**config.mk**
```make
export PLATFORM = ihp-sg13g2
export DESIGN_NAME = wl_host_sequencer
export DESIGN_NICKNAME = d
export VERILOG_FILES = /design/src/rtl/wl_host_sequencer.sv
export SDC_FILE = /design/constraint.sdc
export NUM_CORES = 1
export LEC_CHECK = 0
export ABC_AREA = 1
export BUFFER_PORTS_ARGS = -buffer_cell sg13g2_buf_2
export CORE_ASPECT_RATIO = 1.2
export CORE_UTILIZATION = 57
export CTS_BUF_LIST = sg13g2_buf_4 sg13g2_buf_8 sg13g2_buf_16
export DETAILED_ROUTE_END_ITERATION = 7
export PLACE_DENSITY = 0.83
export SYNTH_ARGS = -nofsm -noshare
export SYNTH_HDL_FRONTEND = slang
export SYNTH_SLANG_ARGS = --single-unit
```
**constraint.sdc**
```tcl
create_clock -name clk -period 15.75 [get_ports clk]
set_clock_uncertainty 0.1 [all_clocks]
set_input_delay 3.15 -clock clk [delete_from_list [all_inputs] [get_ports clk]]
set_output_delay 3.15 -clock clk [all_outputs]
set_load 0.03 [all_outputs]
```
**src/rtl/wl_host_sequencer.sv**
```systemverilog
// Host-side UART command initiator: sends one word-length configuration frame,
// then collects and checks the MSE response frame, with a per-byte timeout.
module wl_host_sequencer #(
  parameter int NUM_CHAN = 15,
  parameter int NUM_SYS  = 2,
  parameter int TIMEOUT  = 1000000
) (
  input  logic                          clk,
  input  logic                          rst,
  input  logic                          cmd_valid,
  output logic                          cmd_ready,
  input  logic [8*NUM_SYS*NUM_CHAN-1:0] cmd_frac,
  input  logic                          com_txready,
  output logic                          com_txvalid,
  output logic [7:0]                    com_txdata,
  input  logic                          com_rxvalid,
  input  logic [7:0]                    com_rxdata,
  output logic                          res_valid,
  output logic [63:0]                   res_mse0,
  output logic [63:0]                   res_mse1,
  output logic [1:0]                    res_err,
  output logic                          busy
);

  localparam int NB = NUM_SYS * NUM_CHAN;
  localparam int PW = (NB > 1) ? $clog2(NB) : 1;
  localparam int TW = (TIMEOUT > 1) ? $clog2(TIMEOUT) : 1;

  localparam logic [7:0] TX_HDR_BYTE = 8'hA5;
  localparam logic [7:0] RX_HDR_BYTE = 8'h5A;

  localparam logic [1:0] ERR_OK      = 2'b00;
  localparam logic [1:0] ERR_CHK     = 2'b01;
  localparam logic [1:0] ERR_TIMEOUT = 2'b10;

  typedef enum logic [2:0] {
    S_IDLE,
    S_TX_HDR,
    S_TX_PAY,
    S_TX_CHK,
    S_RX_HDR,
    S_RX_PAY,
    S_RX_CHK,
    S_DONE
  } state_t;

  state_t            state, state_nxt;
  logic [8*NB-1:0]   frac_q;
  logic [PW-1:0]     pay_cnt;
  logic [7:0]        tx_xor;
  logic [3:0]        rx_cnt;
  logic [127:0]      rx_sh;
  logic [7:0]        rx_xor;
  logic [TW-1:0]     to_cnt;

  logic              accept;
  logic              rx_state;
  logic              rx_byte;
  logic              to_hit;
  logic              pay_last;
  logic [7:0]        pay_byte;

  assign cmd_ready = (state == S_IDLE);
  assign busy      = (state != S_IDLE);
  assign res_valid = (state == S_DONE);
  assign accept    = cmd_valid & cmd_ready;

  assign rx_state  = (state == S_RX_HDR) || (state == S_RX_PAY) || (state == S_RX_CHK);
  assign rx_byte   = rx_state & com_rxvalid;
  assign to_hit    = rx_state & ~com_rxvalid & (to_cnt == TW'(TIMEOUT - 1));
  assign pay_last  = (pay_cnt == PW'(NB - 1));
  assign pay_byte  = frac_q[{pay_cnt, 3'b000} +: 8];

  // NOTE: every signal driven here gets a default first so no latch is inferred.
  always_comb begin
    state_nxt   = state;
    com_txvalid = 1'b0;
    com_txdata  = 8'h00;
    unique case (state)
      S_IDLE: begin
        if (cmd_valid) state_nxt = S_TX_HDR;
      end
      S_TX_HDR: begin
        if (com_txready) begin
          com_txvalid = 1'b1;
          com_txdata  = TX_HDR_BYTE;
          state_nxt   = S_TX_PAY;
        end
      end
      S_TX_PAY: begin
        if (com_txready) begin
          com_txvalid = 1'b1;
          com_txdata  = pay_byte;
          if (pay_last) state_nxt = S_TX_CHK;
        end
      end
      S_TX_CHK: begin
        if (com_txready) begin
          com_txvalid = 1'b1;
          com_txdata  = tx_xor;
          state_nxt   = S_RX_HDR;
        end
      end
      S_RX_HDR: begin
        if (to_hit)                                    state_nxt = S_DONE;
        else if (rx_byte && com_rxdata == RX_HDR_BYTE) state_nxt = S_RX_PAY;
      end
      S_RX_PAY: begin
        if (to_hit)                         state_nxt = S_DONE;
        else if (rx_byte && rx_cnt == 4'd15) state_nxt = S_RX_CHK;
      end
      S_RX_CHK: begin
        if (to_hit || rx_byte) state_nxt = S_DONE;
      end
      S_DONE: state_nxt = S_IDLE;
      default: state_nxt = S_IDLE;
    endcase
  end

  // NOTE: state uses non-blocking assignments so every register samples pre-edge values.
  always_ff @(posedge clk or posedge rst) begin
    if (rst) begin
      state    <= S_IDLE;
      frac_q   <= '0;
      pay_cnt  <= '0;
      tx_xor   <= 8'h00;
      rx_cnt   <= 4'd0;
      rx_sh    <= '0;
      rx_xor   <= 8'h00;
      to_cnt   <= '0;
      res_mse0 <= 64'h0;
      res_mse1 <= 64'h0;
      res_err  <= ERR_OK;
    end else begin
      state <= state_nxt;

      if (accept) begin
        frac_q  <= cmd_frac;
        pay_cnt <= '0;
        tx_xor  <= 8'h00;
      end

      if (state == S_TX_PAY && com_txready) begin
        pay_cnt <= pay_cnt + 1'b1;
        tx_xor  <= tx_xor ^ pay_byte;
      end

      // Receive bookkeeping starts fresh once the checksum byte leaves.
      if (state == S_TX_CHK && com_txready) begin
        to_cnt <= '0;
        rx_cnt <= 4'd0;
        rx_xor <= 8'h00;
      end

      if (rx_state) to_cnt <= com_rxvalid ? '0 : to_cnt + 1'b1;

      if (state == S_RX_PAY && rx_byte) begin
        rx_sh  <= {rx_sh[119:0], com_rxdata};
        rx_xor <= rx_xor ^ com_rxdata;
        rx_cnt <= rx_cnt + 1'b1;
      end

      // Results are loaded on entry to DONE so they are valid alongside res_valid.
      if (state == S_RX_CHK && rx_byte) begin
        res_mse0 <= rx_sh[127:64];
        res_mse1 <= rx_sh[63:0];
        res_err  <= (com_rxdata == rx_xor) ? ERR_OK : ERR_CHK;
      end else if (to_hit) begin
        res_err  <= ERR_TIMEOUT;
      end
    end
  end

endmodule
```
==> flow_summary_export.csv, run 1 <==
group,metric,value,unit
outcome,status,"complete, but fails checks",
outcome,violations,"max-fanout violations",
logic_synthesis,ys_types,32,
hold_path,hold_start,"rx_sh[118]$_DFFE_PP0P_",
logic_synthesis,synth_fp_nets,2585,
die,io_pins,395,
drt,routed_wl,98530,um
grt,grt_pass1_wl,147500,um
timing,relSlewSlack,63.78,%
setup_path,critPathLaunch,"com_txready",
setup_path,worstSetupPathType,"primary input to output port",
setup_path,crit_top_cell,"buf_2",
clock_tree,post-cts-setup-buffers,0,
placed_design,dpl_cell_area,47720,sq um
clock_tree,cts_sinks,546,
clock_tree,cts_buffers,86,
timing,fin_setup_tns,0,ps
layout,final_core_util,68.20,%
pwr,p_per_area,110.6,nW/um^2
grt,antenna_found_initial,0,
clock_tree,ctsResizeCount,0,
logic_synthesis,yosysWarnings,1,
setup_path,critical_path.endpoint_type,"output port",
run,max_cap_violations,0,
setup_path,required,12500,ps
hold_path,worstHoldEndpoint,"rx_sh[126]$_DFFE_PP0P_",
timing,finalSetupViolations,0,
placed_design,place_inst,2857,
setup_path,ff2ff_path_depth,14,
die,fp.dieH,339.4,um
drt,vias,19300,
layout,drive_gt1_share,17.53,%
logic_synthesis,synthesis.area,44020,sq um
setup_path,cp.buffers_inverters,3,
pwr,power_leakage,1970,nW
layout,final_nets,3198,
timing,worstMarginPinSlew,908.2,ps
grt,grt_usage,12.85,%
die,tap_cells,0,
setup_path,path_max_fanout,6,
layout,layout.cells.most_common,"dfrbpq_1",
layout,fin_area,52170,sq um
setup_path,ff2ff_setup_slack,12890,ps
drt,firstDrtPassIters,5,
timing,drv_fanout,1,
timing,finalMaxSlewViolations,0,
layout,syn2layout_area_growth,18.50,%
clock_tree,clk_latency,320,ps
setup_path,cp_slowest_cell,"o21ai_1",
hold_path,whs_path_depth,2,
clock_tree,clock_path_buffers,3,
grt,grt_max_degree,17,
die,dieArea,97990,sq um
clock_tree,holdBufCountCts,0,
setup_path,path_delay_family,"buffers and inverters",
die,die_w,288.7,um
timing,rsz0062_at_grt,"no",
layout,fin_cells,2955,
timing,fmax,0.1345,GHz
setup_path,cp-start-kind,"primary input",
setup_path,crit_arrival,4180,ps
clock_tree,cts-root-buf,"buf_16",
grt,gr-total-overflow,0,
timing,hold_viol,0,
setup_path,worstPathCellList,"buf_2, nand2_2, nor2_1, inv_1, o21ai_1, buf_2",
drt,drc,0,
layout,mostFrequentLayoutCells,"dfrbpq_1, buf_2, buf_1, nand2_1",
grt,grt_pass1_vias,19550,
placed_design,dpl.hpwl,75620,um
logic_synthesis,seq_area_frac_synth,60.76,%
placed_design,globalplace.congestion,0.6052,
timing,holdWs,185.0,ps
clock_tree,htreeDepth,4,
hold_path,hp-class,"flop to flop",
die,row_count,80,
die,initial_core_util,57.55,%
clock_tree,clkSlewWorstSetupHoldPaths,20,ps
placed_design,port_buffers,394,
timing,period_minus_slack,7434,ps
logic_synthesis,ys_seq_elements,546,
layout,antenna_cells,0,
logic_synthesis,syn_inst,2332,
drt,drt_iter0_drc,1500,
pwr,irDropWorstVdd,1827,uV
setup_path,cpPeakStageDelay,320,ps
setup_path,r2r-end,"frac_q[35]$_DFFE_PP0P_",
drt,wire_per_inst,33.34,um
die,core,76500,sq um
logic_synthesis,synth.avg_cell_area,18.88,sq um
clock_tree,cts_tree,"built",
drt,ant_nets,0,
timing,finalCritPeriodShare,47.20,%
drt,viasPerCell,6.532,
setup_path,regToRegStartpoint,"state[0]$_DFFE_PP0P_",
[logic make-up (layout without fill, tap and decap cells)]
| group | after synthesis | after routing | synth area share, % |
|---|---|---|---|
| flip-flops | 546 | 546 | 60.76 |
| buffers and inverters | 382 | 1005 | 7.250 |
| multiplexers | 210 | 210 | 8.656 |
| XOR/XNOR | 8 | 8 | 0.2638 |
| AO/OA/AOI/OAI | 481 | 481 | 10.11 |
| AND/OR/NAND/NOR | 705 | 705 | 12.95 |
[cells in the mapped netlist, drive strengths merged]
master | n | area (sq um)
o21ai | 226 | 2050
nor2b | 10 | 94.35
dfrbpq | 546 | 26750
a22oi | 32 | 347.2
nor2 | 201 | 1495
nand4 | 9 | 97.98
nand3 | 98 | 889.1
nand2 | 253 | 1862
xor2 | 8 | 116.1
a21o | 4 | 50.80
nand3b | 4 | 50.80
a21oi | 216 | 1960
nor3 | 20 | 196.0
and2 | 3 | 27.22
nor4 | 6 | 65.32
inv | 231 | 1270
a221oi | 3 | 43.55
buf | 151 | 1921
and3 | 1 | 12.70
nand2b | 100 | 912.6
mux2 | 210 | 3810
[state kept, by name, indices dropped and copies added (netlist names), 5 cells and up]
register	flops
frac_q	240
pay_cnt	5
res_mse0	64
res_mse1	64
rx_sh	128
rx_xor	8
to_cnt	20
tx_xor	8
[worst max path at each step]
stage	depth (start not counted)	end
3_3_place_gp	6	com_txdata[5]
2_1_floorplan	1	frac_q[0]$_DFFE_PP0P_
4_1_cts	6	com_txdata[5]
5_1_grt	6	com_txdata[5]
6_report	6	com_txdata[5]
3_5_place_dp	6	com_txdata[5]
[metrics by stage]
step,total power [mW],worst slack (ps)
after floorplan,4.009,3127
after global placement,4.350,8335
after detailed placement,4.407,8309
after CTS,5.762,8303
after global routing,5.980,8267
final,5.771,8316
[metal layers]
metal	GRT usage (%)	wire, um	vias to the layer above
Metal1	-	-	9399
Metal2	33.54	52220	9192
Metal3	18.64	40920	702
Metal5	0	124	-
Metal4	0.8431	5266	10
[tightest hold or removal path, cell delays in order (launching register included)]
cell and delay (ps):
dfrbpq_1 170, nand2_1 40, o21ai_1 40
[cell type report]
class	count	area, sq um
flip-flops and latches	546	26750
fillers	3198	24330
multi-input cells	1404	14080
repair buffers	676	5621
clock buffers	98	4445
inverters	231	1270
[power by group]
| group | switching, mW | internal (mW) | total, mW |
|---|---|---|---|
| registers | 0.250 | 2.79 | 3.04 |
| clock network | 0.427 | 0.902 | 1.33 |
| logic | 0.829 | 0.576 | 1.41 |
Power figures use the tool's default switching activity.
==> inputs of run 2 (changes only) <==
Settings changed: CORE_UTILIZATION 57 to 51, PLACE_DENSITY 0.83 to 0.78.
Clock period 15.75 ns to 6.7 ns, I/O delays scaled along.
==> run 2 against run 1 <==
Wire length up 2.2%. Highest routed layer unchanged. Sequential cell count did not move. Register-to-register slack lost 9200 ps. Critical path type is now flop to output port. Critical endpoint is now com_txdata[4]. The run still ends with max-fanout violations unresolved. Final cell count barely moved. Critical path depth rose by 7. Total power is 140% higher. Combinational power is 130% higher.
==> flow_summary_export.csv, run 2 (synthesized netlist as in run 1, its figures left out) <==
group,metric,value,unit
timing,relSlewSlack,75.70,%
grt,antenna_found_initial,0,
die,die_w,303.2,um
setup_path,required,5260,ps
setup_path,cp_slowest_cell,"dfrbpq_1",
grt,grt_max_degree,17,
layout,largest-register,"frac_q",
layout,antenna_cells,0,
timing,hold_viol,0,
timing,finalSetupViolations,0,
grt,grt_pass1_wl,150100,um
timing,fmax,0.2511,GHz
setup_path,critical_path.endpoint_type,"output port",
timing,worstMarginPinSlew,609.3,ps
layout,n_fill_cell,3918,
layout,layout.cells.most_common,"dfrbpq_1",
placed_design,globalplace.congestion,0.6373,
clock_tree,ctsResizeCount,0,
drt,firstDrtPassIters,5,
die,tap_cells,0,
clock_tree,clk_latency,320,ps
die,fp.dieH,356.8,um
timing,drv_fanout,1,
outcome,violations,"max-fanout violations",
hold_path,hp-class,"flop to flop",
drt,drc,0,
setup_path,crit_arrival,2540,ps
setup_path,cp-start-kind,"flop",
setup_path,cpPeakStageDelay,300,ps
drt,route.metal3.wl,49560,um
clock_tree,cts-root-buf,"buf_16",
drt,drt_iter0_drc,1183,
timing,fin_setup_tns,0,ps
layout,reg.largest.list,"frac_q x240, rx_sh x128",
timing,finalCritPeriodShare,59.44,%
drt,viasPerCell,6.449,
layout,largest_reg_flops,240,
pwr,irDropWorstVdd,4208,uV
clock_tree,htreeDepth,4,
die,io_pins,395,
placed_design,dpl.hpwl,79020,um
die,row_count,84,
timing,finalMaxSlewViolations,0,
drt,wl_metal4,4564,um
drt,wire_per_inst,34.06,um
outcome,status,"complete, but fails checks",
clock_tree,cts_sinks,546,
clock_tree,post-cts-setup-buffers,0,
grt,grt_usage,11.96,%
drt,ant_nets,0,
clock_tree,holdBufCountCts,0,
pwr,p_per_area,260.5,nW/um^2
die,dieArea,108200,sq um
drt,wl_metal2,46550,um
layout,final_core_util,61.35,%
setup_path,crit_top_cell,"buf_1",
drt,vias,19060,
clock_tree,clkSlewWorstSetupHoldPaths,20,ps
setup_path,path_max_fanout,8,
layout,mostFrequentLayoutCells,"dfrbpq_1, buf_2, buf_1, nand2_1, o21ai_1",
clock_tree,clock_path_buffers,3,
pwr,finalPower,13.59,mW
pwr,power_leakage,2490,nW
die,core,85040,sq um
layout,drive_gt1_share,17.56,%
clock_tree,cts_tree,"built",
layout,syn2layout_area_growth,18.52,%
drt,routed_wl,100700,um
timing,period_minus_slack,3982,ps
placed_design,port_buffers,394,
grt,grt_pass1_vias,19770,
grt,gr-total-overflow,0,
setup_path,worstPathCellList,"inv_4, nor2_1, buf_1, buf_1, buf_1, a22oi_1, a21oi_1, nand2b_1, nand3b_1, nand2_1, nand2_1, o21ai_1, buf_2",
timing,rsz0062_at_grt,"no",
layout,final_nets,3199,
clock_tree,cts_buffers,86,
die,initial_core_util,51.76,%
run,max_cap_violations,0,
setup_path,worstSetupPathType,"flop to output port",
run 2: changes by cell type in the layout (fill, tap and decap cells not counted):
cell,change
inv_1,-1
buf_1,+1
inv_2,+1
run 2: worst paths after layout:
check	startpoint	to	slack (ps)	cells after the start
max in group asynchronous	rst	res_mse1[13]$_DFFE_PP0P_	3640	9
worst min register to register	rx_sh[51]$_DFFE_PP0P_	rx_sh[59]$_DFFE_PP0P_	190	2
worst min-delay path	rx_sh[51]$_DFFE_PP0P_	rx_sh[59]$_DFFE_PP0P_	190	2
min in group asynchronous	rst	frac_q[217]$_DFFE_PP0P_	1170	2
worst max-delay path	pay_cnt[1]$_DFFE_PP0P_	com_txdata[4]	2720	13
worst max register to register	state[0]$_DFFE_PP0P_	frac_q[62]$_DFFE_PP0P_	3670	12
run 2: critical path, delay by kind of cell (launching register included):
| family | cells | cell delay, ps |
|---|---|---|
| buffers and inverters | 5 | 920 |
| AOI/OAI and AO/OA | 3 | 350 |
| and+or+nand+nor | 5 | 670 |
| DFF | 1 | 300 |
run 2: cell type report:
type | count | area [sq um] | area share [%]
clock buffers | 98 | 4445 | 8.520
multi-input cells | 1404 | 14080 | 26.99
flip-flops and latches | 546 | 26750 | 51.27
repair buffers | 677 | 5628 | 10.79
inverters | 231 | 1272 | 2.438
run 2: through the flow:
stage / cell area [sq um] / setup slack, ps / hold slack (ps) / instances
6_report: 52170 / 2718 / 186.0 / 2956
5_1_grt: 52170 / 2468 / 179.2 / 2956
4_1_cts: 52170 / 2733 / 177.5 / 2956
3_5_place_dp: 47730 / 2896 / 177.4 / 2858
3_3_place_gp: 47730 / 2966 / 172.9 / 2858
2_1_floorplan: 44020 / 443.8 / 167.9 / 2332
run 2: per-layer routing:
| layer | track usage [%] | vias up | part of all wire (%) |
|---|---|---|---|
| Metal1 | - | 9405 | - |
| Metal4 | 0.8367 | 10 | 4.5 |
| Metal3 | 20.74 | 625 | 49 |
| Metal2 | 26.92 | 9023 | 46 |
| Metal5 | 0 | - | 0.012 |
run 2: where the power goes:
group	internal (mW)	switching [mW]	total (mW)
Combinational	1.35	1.96	3.31
Sequential	6.55	0.619	7.17
Clock	2.12	0.987	3.11
==> inputs of run 3 (changes only) <==
Settings changed: ABC_AREA 1 to 0, CORE_UTILIZATION 51 to 56, PLACE_DENSITY 0.78 to 0.81.
Clock period 6.7 ns to 4.1 ns, I/O delays scaled along.
==> run 3 against run 2 <==
The flow still finishes with violations (max-fanout violations). Core utilization is 5.6 points higher. Synthesized cell count down 29%. Global-route usage down 0.98 points. Combinational power up 9.7%. Via count decreased by 22%. Register-to-register slack got worse by 2000 ps. Critical path depth down 3. Final cell count is 24% lower. Clock power rose by 63%. Clock-buffer cell count stayed put. Sequential power rose by 41%. Critical endpoint is now com_txdata[2]. Largest cell class unchanged. Largest power group unchanged. Highest routed layer unchanged.
==> flow_summary_export.csv, run 3 <==
group,metric,value,unit
outcome,violations,"max-fanout violations",
grt,metal2_usage,27.07,%
clock_tree,clock_path_buffers,3,
logic_synthesis,syn_inst,1649,
setup_path,ff2ff_setup_slack,1700,ps
layout,layout.cells.most_common,"dfrbpq_1",
drt,viasPerCell,6.635,
die,dieArea,97750,sq um
setup_path,cp-start-kind,"flop",
timing,relSlewSlack,68.21,%
outcome,status,"complete, but fails checks",
grt,gr-total-overflow,0,
grt,metal3_usage,17.53,%
clock_tree,cts_tree,"built",
pwr,intPower,14.89,mW
grt,use_metal4,0.3266,%
drt,firstDrtPassIters,5,
grt,top_usage_layer,"Metal2",
timing,fin_setup_tns,0,ps
grt,grt_usage,10.99,%
grt,grt_pass1_vias,15950,
layout,largest_reg_flops,240,
logic_synthesis,synth_top_area_share,62.02,%
layout,drive_gt1_share,22.63,%
timing,timing.final.ws_setup,907.0,ps
pwr,swShare,20.64,%
pwr,p_per_area,366.5,nW/um^2
logic_synthesis,synth_fp_nets,1902,
clock_tree,cts-root-buf,"buf_16",
hold_path,hp-class,"flop to flop",
clock_tree,htreeDepth,4,
logic_synthesis,synth_area_leader_cell,"dfrbpq_1",
clock_tree,holdBufCountCts,0,
pwr,p_sw,3.873,mW
timing,hold_viol,0,
layout,syn2layout_area_growth,18.73,%
layout,mostFrequentLayoutCells,"dfrbpq_1, mux2_1, buf_2, buf_1, buf_16",
placed_design,port_buffers,394,
clock_tree,ctsResizeCount,0,
pwr,power_leakage,2050,nW
placed_design,dpl.hpwl,66330,um
die,fp.dieH,339.0,um
layout,largest-register,"frac_q",
clock_tree,cts_sinks,546,
timing,rsz0062_at_grt,"no",
pwr,power_frac_clock,27.0,%
grt,antenna_found_initial,0,
layout,n_fill_cell,3091,
run,max_cap_violations,0,
logic_synthesis,synthTopCellsByArea,"dfrbpq_1, mux2_1, mux4_1",
clock_tree,cts_buffers,86,
pwr,irDropWorstVdd,5633,uV
placed_design,globalplace.congestion,0.6029,
die,initial_core_util,56.38,%
die,core,76500,sq um
setup_path,critical_path.endpoint_type,"output port",
pwr,p_comb_share,19.3,%
layout,final_nets,2479,
die,die_w,288.3,um
die,tap_cells,0,
logic_synthesis,synthesis.area,43130,sq um
timing,period_minus_slack,3193,ps
drt,drc,0,
clock_tree,post-cts-setup-buffers,0,
drt,routed_wl,83860,um
setup_path,worstSetupPathType,"flop to output port",
timing,holdWs,196.2,ps
logic_synthesis,ys_types,34,
grt,grt_pass1_wl,124300,um
timing,finalCritPeriodShare,77.88,%
logic_synthesis,seq_area_frac_synth,62.02,%
die,row_count,80,
timing,finalSetupViolations,0,
layout,reg.largest.list,"frac_q x240, rx_sh x128",
drt,vias,14840,
layout,final_core_util,66.95,%
timing,finalMaxSlewViolations,0,
clock_tree,clk_latency,320,ps
timing,fmax,0.3132,GHz
logic_synthesis,synth.most_common_cell,"dfrbpq_1",
logic_synthesis,synth_commonest_cells,"dfrbpq_1, mux2_1, o21ai_1",
timing,worstMarginPinSlew,797.1,ps
drt,drt_iter0_drc,717,
logic_synthesis,yosysWarnings,1,
setup_path,path_max_fanout,8,
logic_synthesis,synth.avg_cell_area,26.16,sq um
pwr,seqPwrFrac,53.7,%
grt,grt_max_degree,17,
drt,wire_per_inst,37.50,um
setup_path,crit_arrival,2270,ps
die,io_pins,395,
drt,ant_nets,0,
layout,antenna_cells,0,
logic_synthesis,ys.flop_type,"dfrbpq_1",
clock_tree,clkSlewWorstSetupHoldPaths,20,ps
setup_path,required,3180,ps
placed_design,dpl_worst_slack,973.9,ps
logic_synthesis,ys_seq_elements,546,
timing,drv_fanout,1,
[run 3: cell count changes in the layout (fill, tap and decap cells not counted), sizes merged, moves of 43 or more]
cell	previous run	this run
nor2	201	48
nand2	253	58
nand3	98	25
a21oi	216	29
o21ai	226	97
buf	775	714
mux4	0	43
mux2	210	522
nand2b	100	12
inv	231	32
[run 3: path summary, 6_finish.rpt]
| kind | from | endpoint | cells past startpoint |
|---|---|---|---|
| setup reg to reg | state[0]$_DFFE_PP0P_ | frac_q[64]$_DFFE_PP0P_ | 8 |
| min in group asynchronous | rst | frac_q[199]$_DFFE_PP0P_ | 2 |
| setup / recovery | pay_cnt[1]$_DFFE_PP0P_ | com_txdata[2] | 10 |
| hold reg to reg | res_err[1]$_DFFE_PP0P_ | res_err[1]$_DFFE_PP0P_ | 2 |
| hold / removal | res_err[1]$_DFFE_PP0P_ | res_err[1]$_DFFE_PP0P_ | 2 |
| max in group asynchronous | rst | res_mse0[0]$_DFFE_PP0P_ | 7 |
[run 3: cell families after synthesis]
group / Yosys count / synth area share [%]
and+or+nand+nor: 218 / 4.480
xor gates and xnor gates: 13 / 0.4375
AOI/OAI and AO/OA: 148 / 3.285
buffers and inverters: 159 / 4.022
muxes: 565 / 25.76
DFF: 546 / 62.02
[run 3: layout make-up]
type	instances	area [sq um]	area share (%)
repair buffers	616	5189	10.13
multi-input cells	944	14650	28.60
flip-flops and latches	546	26750	52.23
clock buffers	98	4445	8.681
inverters	32	179.6	0.3508
[run 3: through the flow]
step / power (mW) / area, sq um / cells
final: 18.77 / 51210 / 2236
after floorplan: 12.78 / 43140 / 1649
after detailed placement: 13.74 / 46760 / 2138
after global placement: 13.63 / 46760 / 2138
after global routing: 19.35 / 51210 / 2236
after CTS: 18.80 / 51210 / 2236
[run 3: worst max-delay path, cell delays in order (launching register included)]
cell and delay (ps):
dfrbpq_1 310, buf_1 230, buf_1 190, buf_1 160
buf_1 170, mux4_1 140, o21ai_1 70, a221oi_1 260
o21ai_1 160, o21ai_1 100, buf_2 160
[run 3: layer usage]
metal   share of wire [%]  routed length [um]
Metal2                 52               43710
Metal5              0.018                  15
Metal4                2.9                2430
Metal3                 45               37710
[run 3: power by group through the flow]
stage	sequential, mW	combinational (mW)	clock (mW)
6_report	10.1	3.63	5.06
5_1_grt	10.2	3.88	5.26
4_1_cts	10.1	3.63	5.07
3_5_place_dp	10.1	3.60	0
3_3_place_gp	10.1	3.52	0
2_1_floorplan	10.0	2.78	0
